<file path="src/rtl/adc16dv160_capture_ctrl.sv">
// ADC16DV160 capture controller: arms on cr_start, optionally waits for a level-sync
// trigger, then frames samples onto an AXI-Stream master. Option: ADC16DV160_TRIG_TIMESTAMP_EN.
module adc16dv160_capture_ctrl #(
  parameter int DW = 16,
  parameter int CW = 32
) (
  input  logic          ACLK,
  input  logic          ARESET,
  input  logic [DW-1:0] adc_data,
  input  logic          adc_valid,
  input  logic [31:0]   dsize,
  input  logic          cr_start,
  input  logic          cr_test,
  input  logic          cr_rt,
  input  logic          cr_ls,
  input  logic [15:0]   ls_start_thr,
  input  logic [15:0]   ls_stop_thr,
  input  logic [31:0]   ls_n_start,
  input  logic [31:0]   ls_n_stop,
  output logic [DW-1:0] M_AXIS_TDATA,
  output logic          M_AXIS_TVALID,
  input  logic          M_AXIS_TREADY,
  output logic          M_AXIS_TLAST,
  output logic          busy,
  output logic          overflow
`ifdef ADC16DV160_TRIG_TIMESTAMP_EN
  ,
  output logic [31:0]   trig_ts,
  output logic          trig_ts_valid
`endif
);

  localparam int XW = (DW > 16) ? DW : 16;

  typedef enum logic [1:0] {IDLE, WAIT_TRIG, CAPTURE} state_t;

  state_t         state_q, state_d;
  logic [CW-1:0]  rem_q, rem_d;
  logic [CW-1:0]  run_q, run_d;
  logic [CW-1:0]  stop_q, stop_d;
  logic [15:0]    tcnt_q, tcnt_d;
  logic [DW-1:0]  tdata_q, tdata_d;
  logic           tvalid_q, tvalid_d;
  logic           tlast_q, tlast_d;
  logic           ovf_q, ovf_d;
  logic           busy_q, busy_d;

  logic [DW-1:0]        smp;
  logic signed [XW-1:0] smp_x, sthr_x, pthr_x;
  logic [CW-1:0]        n_start_eff, n_stop_eff, run_inc, stop_inc;
  logic                 active, out_free, accept, drop, stop_en;
  logic                 emit, early, last, load;

  function automatic logic [CW-1:0] sat_inc(input logic [CW-1:0] v);
    return (&v) ? v : v + CW'(1);
  endfunction

  // Sample selection and signed threshold compares
  assign smp         = cr_test ? DW'(tcnt_q) : adc_data;
  assign smp_x       = XW'($signed(smp));
  assign sthr_x      = XW'($signed(ls_start_thr));
  assign pthr_x      = XW'($signed(ls_stop_thr));
  assign n_start_eff = (ls_n_start == 32'd0) ? CW'(1) : CW'(ls_n_start);
  assign n_stop_eff  = CW'(ls_n_stop);
  assign stop_en     = cr_ls && (ls_n_stop != 32'd0);

  assign active   = (state_q != IDLE);
  assign out_free = !tvalid_q || M_AXIS_TREADY;
  assign accept   = adc_valid && active && out_free;
  assign drop     = adc_valid && active && !out_free;

  always_comb begin
    state_d  = state_q;
    rem_d    = rem_q;
    run_d    = run_q;
    stop_d   = stop_q;
    tcnt_d   = tcnt_q;
    tdata_d  = tdata_q;
    tvalid_d = tvalid_q;
    tlast_d  = tlast_q;
    ovf_d    = ovf_q;
    emit     = 1'b0;
    early    = 1'b0;
    last     = 1'b0;
    load     = 1'b0;
    run_inc  = sat_inc(run_q);
    stop_inc = sat_inc(stop_q);

    if (adc_valid) tcnt_d = tcnt_q + 16'd1;
    if (drop) ovf_d = 1'b1;
    if (tvalid_q && M_AXIS_TREADY) begin
      tvalid_d = 1'b0;
      tlast_d  = 1'b0;
    end

    case (state_q)
      IDLE: begin
        if (cr_start && (dsize != 32'd0)) begin
          load    = 1'b1;
          ovf_d   = 1'b0;
          tcnt_d  = adc_valid ? 16'd1 : 16'd0;
          state_d = cr_ls ? WAIT_TRIG : CAPTURE;
        end
      end
      WAIT_TRIG: begin
        if (accept) begin
          if (smp_x > sthr_x) begin
            run_d = run_inc;
            emit  = (run_inc >= n_start_eff);
          end else begin
            run_d = '0;
          end
        end
      end
      CAPTURE: begin
        if (accept) begin
          emit = 1'b1;
          if (stop_en && (smp_x < pthr_x)) begin
            stop_d = stop_inc;
            early  = (stop_inc >= n_stop_eff);
          end else begin
            stop_d = '0;
          end
        end
      end
      default: state_d = IDLE;
    endcase

    // Output register load; frame end decides re-arm vs. idle
    if (emit) begin
      tdata_d  = smp;
      tvalid_d = 1'b1;
      rem_d    = rem_q - CW'(1);
      last     = (rem_q == CW'(1)) || early;
      tlast_d  = last;
      if (last) begin
        if (cr_rt && (dsize != 32'd0)) begin
          load    = 1'b1;
          state_d = cr_ls ? WAIT_TRIG : CAPTURE;
        end else begin
          state_d = IDLE;
        end
      end else begin
        state_d = CAPTURE;
      end
    end

    if (load) begin
      rem_d  = CW'(dsize);
      run_d  = '0;
      stop_d = '0;
    end

    busy_d = (state_d != IDLE) || tvalid_d;
  end

  always_ff @(posedge ACLK or posedge ARESET) begin
    if (ARESET) begin
      state_q  <= IDLE;
      rem_q    <= '0;
      run_q    <= '0;
      stop_q   <= '0;
      tcnt_q   <= '0;
      tdata_q  <= '0;
      tvalid_q <= 1'b0;
      tlast_q  <= 1'b0;
      ovf_q    <= 1'b0;
      busy_q   <= 1'b0;
    end else begin
      state_q  <= state_d;
      rem_q    <= rem_d;
      run_q    <= run_d;
      stop_q   <= stop_d;
      tcnt_q   <= tcnt_d;
      tdata_q  <= tdata_d;
      tvalid_q <= tvalid_d;
      tlast_q  <= tlast_d;
      ovf_q    <= ovf_d;
      busy_q   <= busy_d;
    end
  end

  assign M_AXIS_TDATA  = tdata_q;
  assign M_AXIS_TVALID = tvalid_q;
  assign M_AXIS_TLAST  = tlast_q;
  assign busy          = busy_q;
  assign overflow      = ovf_q;

`ifdef ADC16DV160_TRIG_TIMESTAMP_EN
  logic [31:0] ts_cnt_q, ts_cnt_d;
  logic [31:0] trig_ts_q, trig_ts_d;
  logic        first_q, first_d;
  logic        tsv_q, tsv_d;

  // first_q marks that the next emitted word opens a frame
  always_comb begin
    ts_cnt_d  = ts_cnt_q;
    first_d   = first_q;
    trig_ts_d = trig_ts_q;
    tsv_d     = 1'b0;
    if (adc_valid) ts_cnt_d = ts_cnt_q + 32'd1;
    if (emit && first_q) begin
      trig_ts_d = ts_cnt_q;
      tsv_d     = 1'b1;
    end
    if (emit) first_d = 1'b0;
    if (load) first_d = 1'b1;
  end

  always_ff @(posedge ACLK or posedge ARESET) begin
    if (ARESET) begin
      ts_cnt_q  <= '0;
      first_q   <= 1'b0;
      trig_ts_q <= '0;
      tsv_q     <= 1'b0;
    end else begin
      ts_cnt_q  <= ts_cnt_d;
      first_q   <= first_d;
      trig_ts_q <= trig_ts_d;
      tsv_q     <= tsv_d;
    end
  end

  assign trig_ts       = trig_ts_q;
  assign trig_ts_valid = tsv_q;
`endif

endmodule

</file>
<file path="config.mk">
export PLATFORM = ihp-sg13g2
export DESIGN_NAME = adc16dv160_capture_ctrl
export DESIGN_NICKNAME = d
export VERILOG_FILES = /design/src/rtl/adc16dv160_capture_ctrl.sv
export SDC_FILE = /design/constraint.sdc
export NUM_CORES = 1
export LEC_CHECK = 0
export BUFFER_PORTS_ARGS = -buffer_cell sg13g2_buf_2
export CAP_MARGIN = 20
export CORE_ASPECT_RATIO = 0.5
export CORE_MARGIN = 30
export CORE_UTILIZATION = 42
export DETAILED_ROUTE_END_ITERATION = 7
export GPL_TIMING_DRIVEN = 0
export PLACE_DENSITY_LB_ADDON = 0.3
export RECOVER_POWER = 25
export SYNTH_ARGS = -nofsm -noshare
export SYNTH_HDL_FRONTEND = slang
export SYNTH_SLANG_ARGS = --single-unit
</file>
<file path="constraint.sdc">
create_clock -name ACLK -period 2.81 [get_ports ACLK]
set_input_delay 0.1405 -clock ACLK [delete_from_list [all_inputs] [get_ports ACLK]]
set_output_delay 0.1405 -clock ACLK [all_outputs]
set_load 0.01 [all_outputs]
</file>
==> results.json, run 1 <==
{
  "powerDensity_mw_per_mm2": 280,
  "drt_iter0_drc": 1348,
  "rsz0062_at_grt": "true",
  "areaGrowthSynthToFinish_pct": 33.3,
  "setup_violations": 106,
  "p_leak_nw": 1940,
  "h-tree-depth": 5,
  "hold_path.class": "primary input to register",
  "antenna_left": 0,
  "track_usage": 0.0999,
  "grt_pass1_wl_mm": 115,
  "routed-via-count": 17443,
  "setup.worst_path.class": "register to register",
  "violations": "fanout limit, setup timing",
  "drc_errors": 0,
  "totalWireLength_mm": 79.3,
  "crit_arrival_ps": 3140,
  "cts.sinks": 134,
  "cts_tree": "done",
  "setup_ws_ps": -171,
  "die_w_um": 411,
  "rrSetupSlack_ps": -170,
  "cp-start-kind": "register",
  "final_nets": 2700,
  "setup.worst_path.end_class": "register",
  "start_util": 0.425,
  "maxSlewHeadroom": 0.790,
  "fin_hold_ws_ps": 52.5,
  "overflow": 0,
  "wl_per_cell_um": 31.1,
  "root_buffer": "buf_16",
  "syn-cell-area_sq_mm": 0.0259,
  "status": "finished with violations",
  "utilization": 0.566,
  "clockBufferDepth": 3,
  "ys_types": 38,
  "dieArea_sq_mm": 0.0969,
  "tightestPinTransition_ps": 527,
  "syn_nets": 2202,
  "ys_ff_latch": 134,
  "place_ws_ps": -1370,
  "drv_fanout": 1,
  "grt_max_degree": 17,
  "gp_congestion": 0.483,
  "drv_cap": 0,
  "antenna_cells": 0,
  "yosys_warnings": 1,
  "ios": 172,
  "required_ps": 2970,
  "avgSynthCellArea_sq_um": 12.6,
  "fin_crit_sh": 1.06,
  "numPortBuffers": 132,
  "viasPerCell": 6.84,
  "dpl.hpwl_mm": 58.1,
  "antenna_found_initial": 0,
  "fmax_ghz": 0.335,
  "cts_buffers": 49,
  "synth_flop_cell": "dfrbpq_1",
  "clk_latency_ps": 290,
  "final_hold_viol_count": 0,
  "first_global_vias": 16141,
  "rows": 46,
  "slew_viol_final": 0,
  "firstDrtPassIters": 5,
  "synthCells": 2050,
  "cp_max_fo": 8,
  "vdd_drop_max_mv": 7.69,
  "drive_above_1_share": 0.234,
  "die_y_um": 236,
  "skew_ps": 8.82,
  "n_tap_cell": 0,
  "fin_crit_ps": 2980,
  "core_area_sq_mm": 0.0610,
  "yosysSeqAreaShare": 0.253,
  "cts.clk_slew.worst_paths_ps": 20
}
registers in the layout (all words and copies together) (netlist names):
register	cells
M_AXIS_TVALID	1
overflow	1
run_q	32
rem_q	32
tcnt_q	16
M_AXIS_TLAST	1
state_q	2
M_AXIS_TDATA	16
busy	1
stop_q	32
worst max-delay path, stage by stage, from the launching register on:
cell	delay, ps
dfrbpq_1	180
buf_8	80
buf_4	110
and2_1	90
buf_2	100
nand4_1	120
buf_4	130
nor4_2	220
nand3_1	200
and4_1	140
a221oi_1	230
and4_1	220
buf_2	90
nor2b_2	110
buf_2	100
buf_1	60
buf_1	60
buf_1	70
buf_1	70
buf_1	80
nor2_2	50
nand2_2	60
mux2_1	170
nor4_2	130
power by group:
part / switching, mW / internal [mW] / total, mW
Combinational: 1.47 / 1.57 / 3.04
Clock: 0.917 / 2.53 / 3.45
Sequential: 0.124 / 3.05 / 3.17
cell usage in the layout (no fill, tap or decap), drive strengths merged:
master	n
or3	5
xor2	14
nor3	79
dfrbpq	134
o21ai	165
nor4	69
a22oi	66
or2	25
nand3	95
inv	127
nor2	197
a221oi	58
and4	44
nand3b	16
or4	11
xnor2	42
nand2b	56
dlygate4sd3	1
and2	54
mux2	50
buf	792
and3	33
a21o	55
nand4	62
a21oi	153
nor2b	32
nand2	117
cells in the mapped netlist, types with 31 or more instances:
master | instances | area share
nor2_1 | 193 | 0.054
o21ai_1 | 165 | 0.058
buf_1 | 157 | 0.044
a21oi_1 | 152 | 0.053
dfrbpq_1 | 134 | 0.25
inv_1 | 121 | 0.025
nand2_1 | 112 | 0.031
nand3_1 | 95 | 0.033
nor3_1 | 69 | 0.024
a22oi_1 | 66 | 0.028
nand4_1 | 62 | 0.026
buf_2 | 59 | 0.021
a221oi_1 | 58 | 0.033
nand2b_1 | 56 | 0.020
a21o_1 | 54 | 0.026
and2_1 | 54 | 0.019
nor4_1 | 53 | 0.022
mux2_1 | 50 | 0.035
and4_1 | 44 | 0.025
xnor2_1 | 42 | 0.024
buf_4 | 40 | 0.022
buf_8 | 40 | 0.036
and3_1 | 33 | 0.016
nor2b_1 | 31 | 0.011
cells by family (layout without fill, tap and decap cells):
| logic type | count (synthesis) | count (layout) | share of synthesized area |
|---|---|---|---|
| simple gates | 895 | 895 | 0.331 |
| buf+inv | 418 | 920 | 0.151 |
| compound gates | 497 | 497 | 0.199 |
| flops | 134 | 134 | 0.253 |
| xor+xnor | 56 | 56 | 0.0314 |
| mux | 50 | 50 | 0.0350 |
final cells by class:
cell class / count / area, sq um
timing repair buffer: 476 / 5760
multi-input combinational: 1498 / 16100
clock buffer: 49 / 2220
clock inverter: 6 / 32.7
buffer: 268 / 3190
fill: 3356 / 26500
inverter: 121 / 659
sequential: 134 / 6590
what timing repair did:
action / 4_1_cts / 5_1_grt
endpoints found under the setup margin: 117 / 114
pin swaps: 93 / 94
resized for setup: 273 / 178
setup buffers: 147 / 77
hold buffers: 1 / 0
hold endpoints to repair: 1 / 0
stage by stage:
stage	std cells	power, mW	cell area [sq um]	TNS [ps]
after floorplan	2050	4.57	25900	0
after global placement	2182	5.21	27100	-153180
after detailed placement	2316	5.32	28100	-112190
after CTS	2500	9.26	33000	-3830
after global routing	2552	10.0	34500	-30180
final	2552	9.66	34500	-7460
per-layer routing:
layer / global-route usage / wire, um / vias up
Metal5: 0 / 340 / -
Metal4: 0.00552 / 6890 / 37
Metal3: 0.150 / 31800 / 1034
Metal2: 0.257 / 40200 / 8103
Metal1: - / - / 8269
path summary, 6_finish.rpt:
path,start,to,cells after the start
max,run_q[4],rem_q[20],23
min,dsize[0],rem_q[0],3
max reg2reg,run_q[4],rem_q[20],23
min reg2reg,overflow,overflow,2
max in group asynchronous,ARESET,tcnt_q[13],7
min in group asynchronous,ARESET,tcnt_q[15],4
Note: power is estimated with default switching activity, not from simulation.
==> run 2, diff against run 1 <==
--- a/config.mk
+++ b/config.mk
@@ -12,7 +12,7 @@
 export CORE_UTILIZATION = 42
 export DETAILED_ROUTE_END_ITERATION = 7
 export GPL_TIMING_DRIVEN = 0
-export PLACE_DENSITY_LB_ADDON = 0.3
+export PLACE_DENSITY = 0.71
 export RECOVER_POWER = 25
 export SYNTH_ARGS = -nofsm -noshare
 export SYNTH_HDL_FRONTEND = slang
==> run 2 against run 1 <==
Compared with the run above:
- cell count grew 1.0%
- sequential cell count is the same
- clock skew is 0.52 ps lower
- setup slack better by 31 ps
- count of clock-buffer cells in the layout stayed put
- via count rose by 3.7%
- critical path type unchanged
- the flow still finishes with violations (fanout limit, setup timing)
- register-to-register slack improved by 30 ps
- largest power group unchanged
- sequential share of layout area decreased by 0.16 points
- critical endpoint is now rem_q[27]
- highest routed layer unchanged
- final area up 0.90%
==> results.json, run 2 (synthesis gave the netlist of run 1 again) <==
{
  "setup_tns_ps": -3940,
  "drt_iter0_drc": 1452,
  "place_ws_ps": -1260,
  "cts_tree": "done",
  "holdPathStages": 3,
  "overflow": 0,
  "core_area_sq_mm": 0.0610,
  "layout_common_cells": "buf_1 (386), buf_2 (218), o21ai_1 (165)",
  "drv_fanout": 1,
  "hold_buffers": 0,
  "clk_latency_ps": 290,
  "grt_pass1_wl_mm": 117,
  "r2r_cells": 20,
  "fin_crit_sh": 1.05,
  "skew_ps": 8.30,
  "rsz0062_at_grt": "true",
  "die_y_um": 236,
  "setup_ws_ps": -141,
  "fin_crit_ps": 2950,
  "fin_area_sq_mm": 0.0348,
  "tightestPinTransition_ps": 363,
  "ios": 172,
  "totalWireLength_mm": 82.8,
  "cts.clk_slew.worst_paths_ps": 20,
  "hold_path.class": "primary input to register",
  "dpl.hpwl_mm": 58.0,
  "h-tree-depth": 5,
  "fin_hold_ws_ps": 57.6,
  "rows": 46,
  "viasPerCell": 7.01,
  "grt_max_degree": 17,
  "antenna_found_initial": 0,
  "wl_per_cell_um": 32.1,
  "drive_above_1_share": 0.235,
  "rrSetupSlack_ps": -140,
  "clockBufferDepth": 3,
  "start_util": 0.425,
  "numPortBuffers": 132,
  "cts_buffers": 49,
  "maxSlewHeadroom": 0.855,
  "cts.sinks": 134,
  "setup_violations": 99,
  "track_usage": 0.102,
  "antenna_cells": 0,
  "layout_commonest_cell": "buf_1",
  "cp_max_fo": 8,
  "firstDrtPassIters": 4,
  "top_regs": "rem_q (32), run_q (32), stop_q (32)",
  "drc_errors": 0,
  "dieArea_sq_mm": 0.0969,
  "slew_viol_final": 0,
  "status": "finished with violations",
  "final_hold_viol_count": 0,
  "p_leak_nw": 1960,
  "gp_congestion": 0.491,
  "busiest_layer": "Metal2",
  "powerDensity_mw_per_mm2": 283,
  "cp-start-kind": "register",
  "drv_cap": 0,
  "routed-via-count": 18083,
  "dpl-instance-area_sq_mm": 0.0281,
  "use_metal4": 0.0120,
  "setup.worst_path.class": "register to register",
  "violations": "fanout limit, setup timing",
  "n_tap_cell": 0,
  "areaGrowthSynthToFinish_pct": 34.5,
  "fmax_ghz": 0.339,
  "die_w_um": 411,
  "fin_total_pwr_mw": 9.86,
  "root_buffer": "buf_16",
  "vdd_drop_max_mv": 13.5,
  "crit_arrival_ps": 3080,
  "antenna_left": 0,
  "setup.worst_path.end_class": "register",
  "final_nets": 2726,
  "gr-usage-metal2": 0.265,
  "required_ps": 2940,
  "gr-usage-metal3": 0.145,
  "first_global_vias": 16249
}
==> run 2: cell types whose count changed in the layout (fill, tap and decap cells not counted), moves of 4 or more <==
cell,previous run,this run
buf_1,369,386
buf_16,89,94
buf_2,209,218
buf_8,81,75
nor2_1,148,156
nor2_2,49,41
nor4_1,44,40
nor4_2,25,29
==> run 2: layout make-up <==
| type | count | area (sq um) |
|---|---|---|
| multi-input combinational | 1498 | 16100 |
| clock inverter | 6 | 32.7 |
| fill | 3193 | 26200 |
| clock buffer | 49 | 2220 |
| timing repair buffer | 505 | 6020 |
| inverter | 121 | 659 |
| sequential | 134 | 6590 |
| buffer | 265 | 3240 |
==> run 2: path summary, 6_finish.rpt <==
check / start / to
max: run_q[2] / rem_q[27]
min: dsize[21] / rem_q[21]
max reg2reg: run_q[2] / rem_q[27]
min reg2reg: M_AXIS_TLAST / M_AXIS_TLAST
max in group asynchronous: ARESET / tcnt_q[9]
min in group asynchronous: ARESET / stop_q[22]
==> run 2: critical path, cell delays in order (launching register included) <==
cell      delay [ps]
dfrbpq_2         190
buf_8             80
nand4_1          120
buf_2            130
or4_1            280
buf_8            120
nor3_2           120
mux2_1           220
xnor2_1          120
and4_1           110
a221oi_1         250
nor2b_2           70
buf_2             90
nor3_2           120
buf_8            110
buf_1             90
buf_8             90
buf_8             70
a221oi_1          70
mux2_1           150
nor4_2           180
==> run 2: timing repair <==
item,4_1_cts,5_1_grt
hold endpoints to repair,0,0
gates resized for setup,300,158
setup buffers,120,133
pin swaps,108,112
cloned,0,0
endpoints found under the setup margin,117,116
==> run 2: metal layers <==
layer   wire length [um]  share of wire
Metal2             40500           0.49
Metal3             31700           0.38
Metal4             10200           0.12
Metal5               307         0.0037
==> run 2: through the flow <==
stage / utilization / std cells
final: 0.571 / 2578
after global routing: 0.571 / 2578
after CTS: 0.543 / 2478
after detailed placement: 0.460 / 2316
after global placement: 0.444 / 2182
after floorplan: - / 2050
==> run 2: power breakdown <==
group / internal (mW) / switching (mW) / total [mW]
clock: 2.53 / 0.941 / 3.47
sequential: 3.05 / 0.131 / 3.18
combinational: 1.66 / 1.55 / 3.21
total: 7.24 / 2.62 / 9.86
==> run 3, diff against run 2 <==
--- a/config.mk
+++ b/config.mk
@@ -7,12 +7,14 @@
 export LEC_CHECK = 0
 export BUFFER_PORTS_ARGS = -buffer_cell sg13g2_buf_2
 export CAP_MARGIN = 20
+export CELL_PAD_IN_SITES_DETAIL_PLACEMENT = 0
+export CELL_PAD_IN_SITES_GLOBAL_PLACEMENT = 1
 export CORE_ASPECT_RATIO = 0.5
 export CORE_MARGIN = 30
-export CORE_UTILIZATION = 42
+export CORE_UTILIZATION = 43
 export DETAILED_ROUTE_END_ITERATION = 7
 export GPL_TIMING_DRIVEN = 0
-export PLACE_DENSITY = 0.71
+export PLACE_DENSITY = 0.89
 export RECOVER_POWER = 25
 export SYNTH_ARGS = -nofsm -noshare
 export SYNTH_HDL_FRONTEND = slang
==> run 3 against run 2 <==
Compared with the run above:
- the run still ends with fanout limit, setup timing unresolved
- via count shrank 2.2%
- setup slack lost 87 ps
- sequential power is essentially flat
- final area shrank 0.70%
- core utilization grew 1.6 points
- die area shrank 1.9%
- largest power group unchanged
==> results.json, run 3 (synthesis gave the netlist of run 1 again) <==
{
  "routed-via-count": 17690,
  "fin_crit_sh": 1.08,
  "gp_congestion": 0.488,
  "layout_commonest_cell": "buf_1",
  "die_w_um": 407,
  "totalWireLength_mm": 81.8,
  "grt_max_degree": 17,
  "fin_area_sq_mm": 0.0346,
  "fin_hold_ws_ps": 47.7,
  "areaGrowthSynthToFinish_pct": 33.5,
  "layout_common_cells": "buf_1 (399), buf_2 (212), o21ai_1 (165)",
  "slew_viol_final": 0,
  "violations": "fanout limit, setup timing",
  "viasPerCell": 6.84,
  "place_ws_ps": -1420,
  "firstDrtPassIters": 5,
  "dpl.cell_count": 2315,
  "cts_buffers": 49,
  "core_area_sq_mm": 0.0589,
  "required_ps": 2990,
  "maxSlewHeadroom": 0.823,
  "dieArea_sq_mm": 0.0951,
  "ios": 172,
  "cpPeakStageDelay_ps": 240,
  "overflow": 0,
  "powerDensity_mw_per_mm2": 279,
  "skew_ps": 9.88,
  "first_global_vias": 16177,
  "final_cells": 2585,
  "final_nets": 2733,
  "start_util": 0.439,
  "numPortBuffers": 132,
  "multi_input_area_sq_mm": 0.0160,
  "dpl.hpwl_mm": 59.2,
  "antenna_found_initial": 0,
  "setup_violations": 98,
  "dr_wl_metal3_mm": 32.9,
  "drv_cap": 0,
  "die_y_um": 234,
  "n_fill_cell": 3144,
  "antenna_cells": 0,
  "grt_pass1_wl_mm": 116,
  "crit_path_top_delay_cell": "nor4_2",
  "status": "finished with violations",
  "fin_crit_ps": 3040,
  "final_hold_viol_count": 0,
  "cp_max_fo": 8,
  "hold_path.class": "primary input to register",
  "cts.clk_slew.worst_paths_ps": 20,
  "drt_iter0_drc": 1576,
  "crit_top_cell": "buf_1",
  "rsz0062_at_grt": "true",
  "drv_fanout": 1,
  "antenna_left": 0,
  "drive_above_1_share": 0.226,
  "root_buffer": "buf_16",
  "clockBufferDepth": 3,
  "setup.worst_path.end_class": "register",
  "vdd_drop_max_mv": 7.08,
  "n_tap_cell": 0,
  "cp-start-kind": "register",
  "wl_per_cell_um": 31.7,
  "wl_metal2_mm": 40.7,
  "fin_total_pwr_mw": 9.65,
  "top_regs": "rem_q (32), run_q (32), stop_q (32)",
  "setup.worst_path.class": "register to register",
  "routed-wl-metal4_mm": 8.08,
  "cts.sinks": 134,
  "drc_errors": 0,
  "setup_ws_ps": -228,
  "utilization": 0.587,
  "rows": 45,
  "track_usage": 0.104,
  "dpl-instance-area_sq_mm": 0.0281,
  "tightestPinTransition_ps": 445,
  "h-tree-depth": 5,
  "fmax_ghz": 0.329,
  "crit_arrival_ps": 3210,
  "seq_area_sq_mm": 0.00659,
  "setup_tns_ps": -7600,
  "cts_tree": "done",
  "clk_latency_ps": 300,
  "p_leak_nw": 1820
}
-- run 3: cell count changes in the layout (fill, tap and decap cells not counted), sizes merged --
cell | before | now
dlygate4sd3 | 0 | 1
buf | 819 | 825
-- run 3: final timing paths --
kind	start	endpoint	slack, ps	cells past startpoint
worst max register to register	run_q[1]	run_q[28]	-230	29
worst min-delay path	dsize[10]	rem_q[10]	50	3
worst min register to register	M_AXIS_TDATA[4]	M_AXIS_TDATA[4]	300	2
min in group asynchronous	ARESET	stop_q[17]	350	3
worst max-delay path	run_q[1]	run_q[28]	-230	29
max in group asynchronous	ARESET	busy	1710	6
-- run 3: critical path: cells and delay by family (launching register included) --
family                 cells  cell delay, ps
buffers and inverters     22            1780
DFF                        1             190
AOI/OAI and AO/OA          1              90
and+or+nand+nor            6             850
-- run 3: power breakdown --
group	switching [mW]	internal, mW
registers	0.123	3.05
clock network	0.922	2.53
logic	1.48	1.55
-- run 3: layout make-up --
| class | count | share of cell area |
|---|---|---|
| Multi-Input combinational cell | 1498 | 0.462 |
| Sequential cell | 134 | 0.191 |
| Timing Repair Buffer | 511 | 0.170 |
| Buffer | 266 | 0.0934 |
| Clock buffer | 49 | 0.0642 |
| Inverter | 121 | 0.0190 |
| Clock inverter | 6 | 0.000944 |
-- run 3: what timing repair did --
item / 4_1_cts / 5_1_grt
pin swaps: 96 / 101
setup buffers: 154 / 117
resized for setup: 272 / 157
hold endpoints to repair: 1 / 0
hold buffers: 1 / 0
setup endpoints to repair: 117 / 117
-- run 3: layer usage --
metal | track usage | up-vias | share of wire
Metal5 | 0 | - | 0.0013
Metal4 | 0.0111 | 14 | 0.099
Metal3 | 0.156 | 1137 | 0.40
Metal2 | 0.261 | 8212 | 0.50
Metal1 | - | 8327 | -
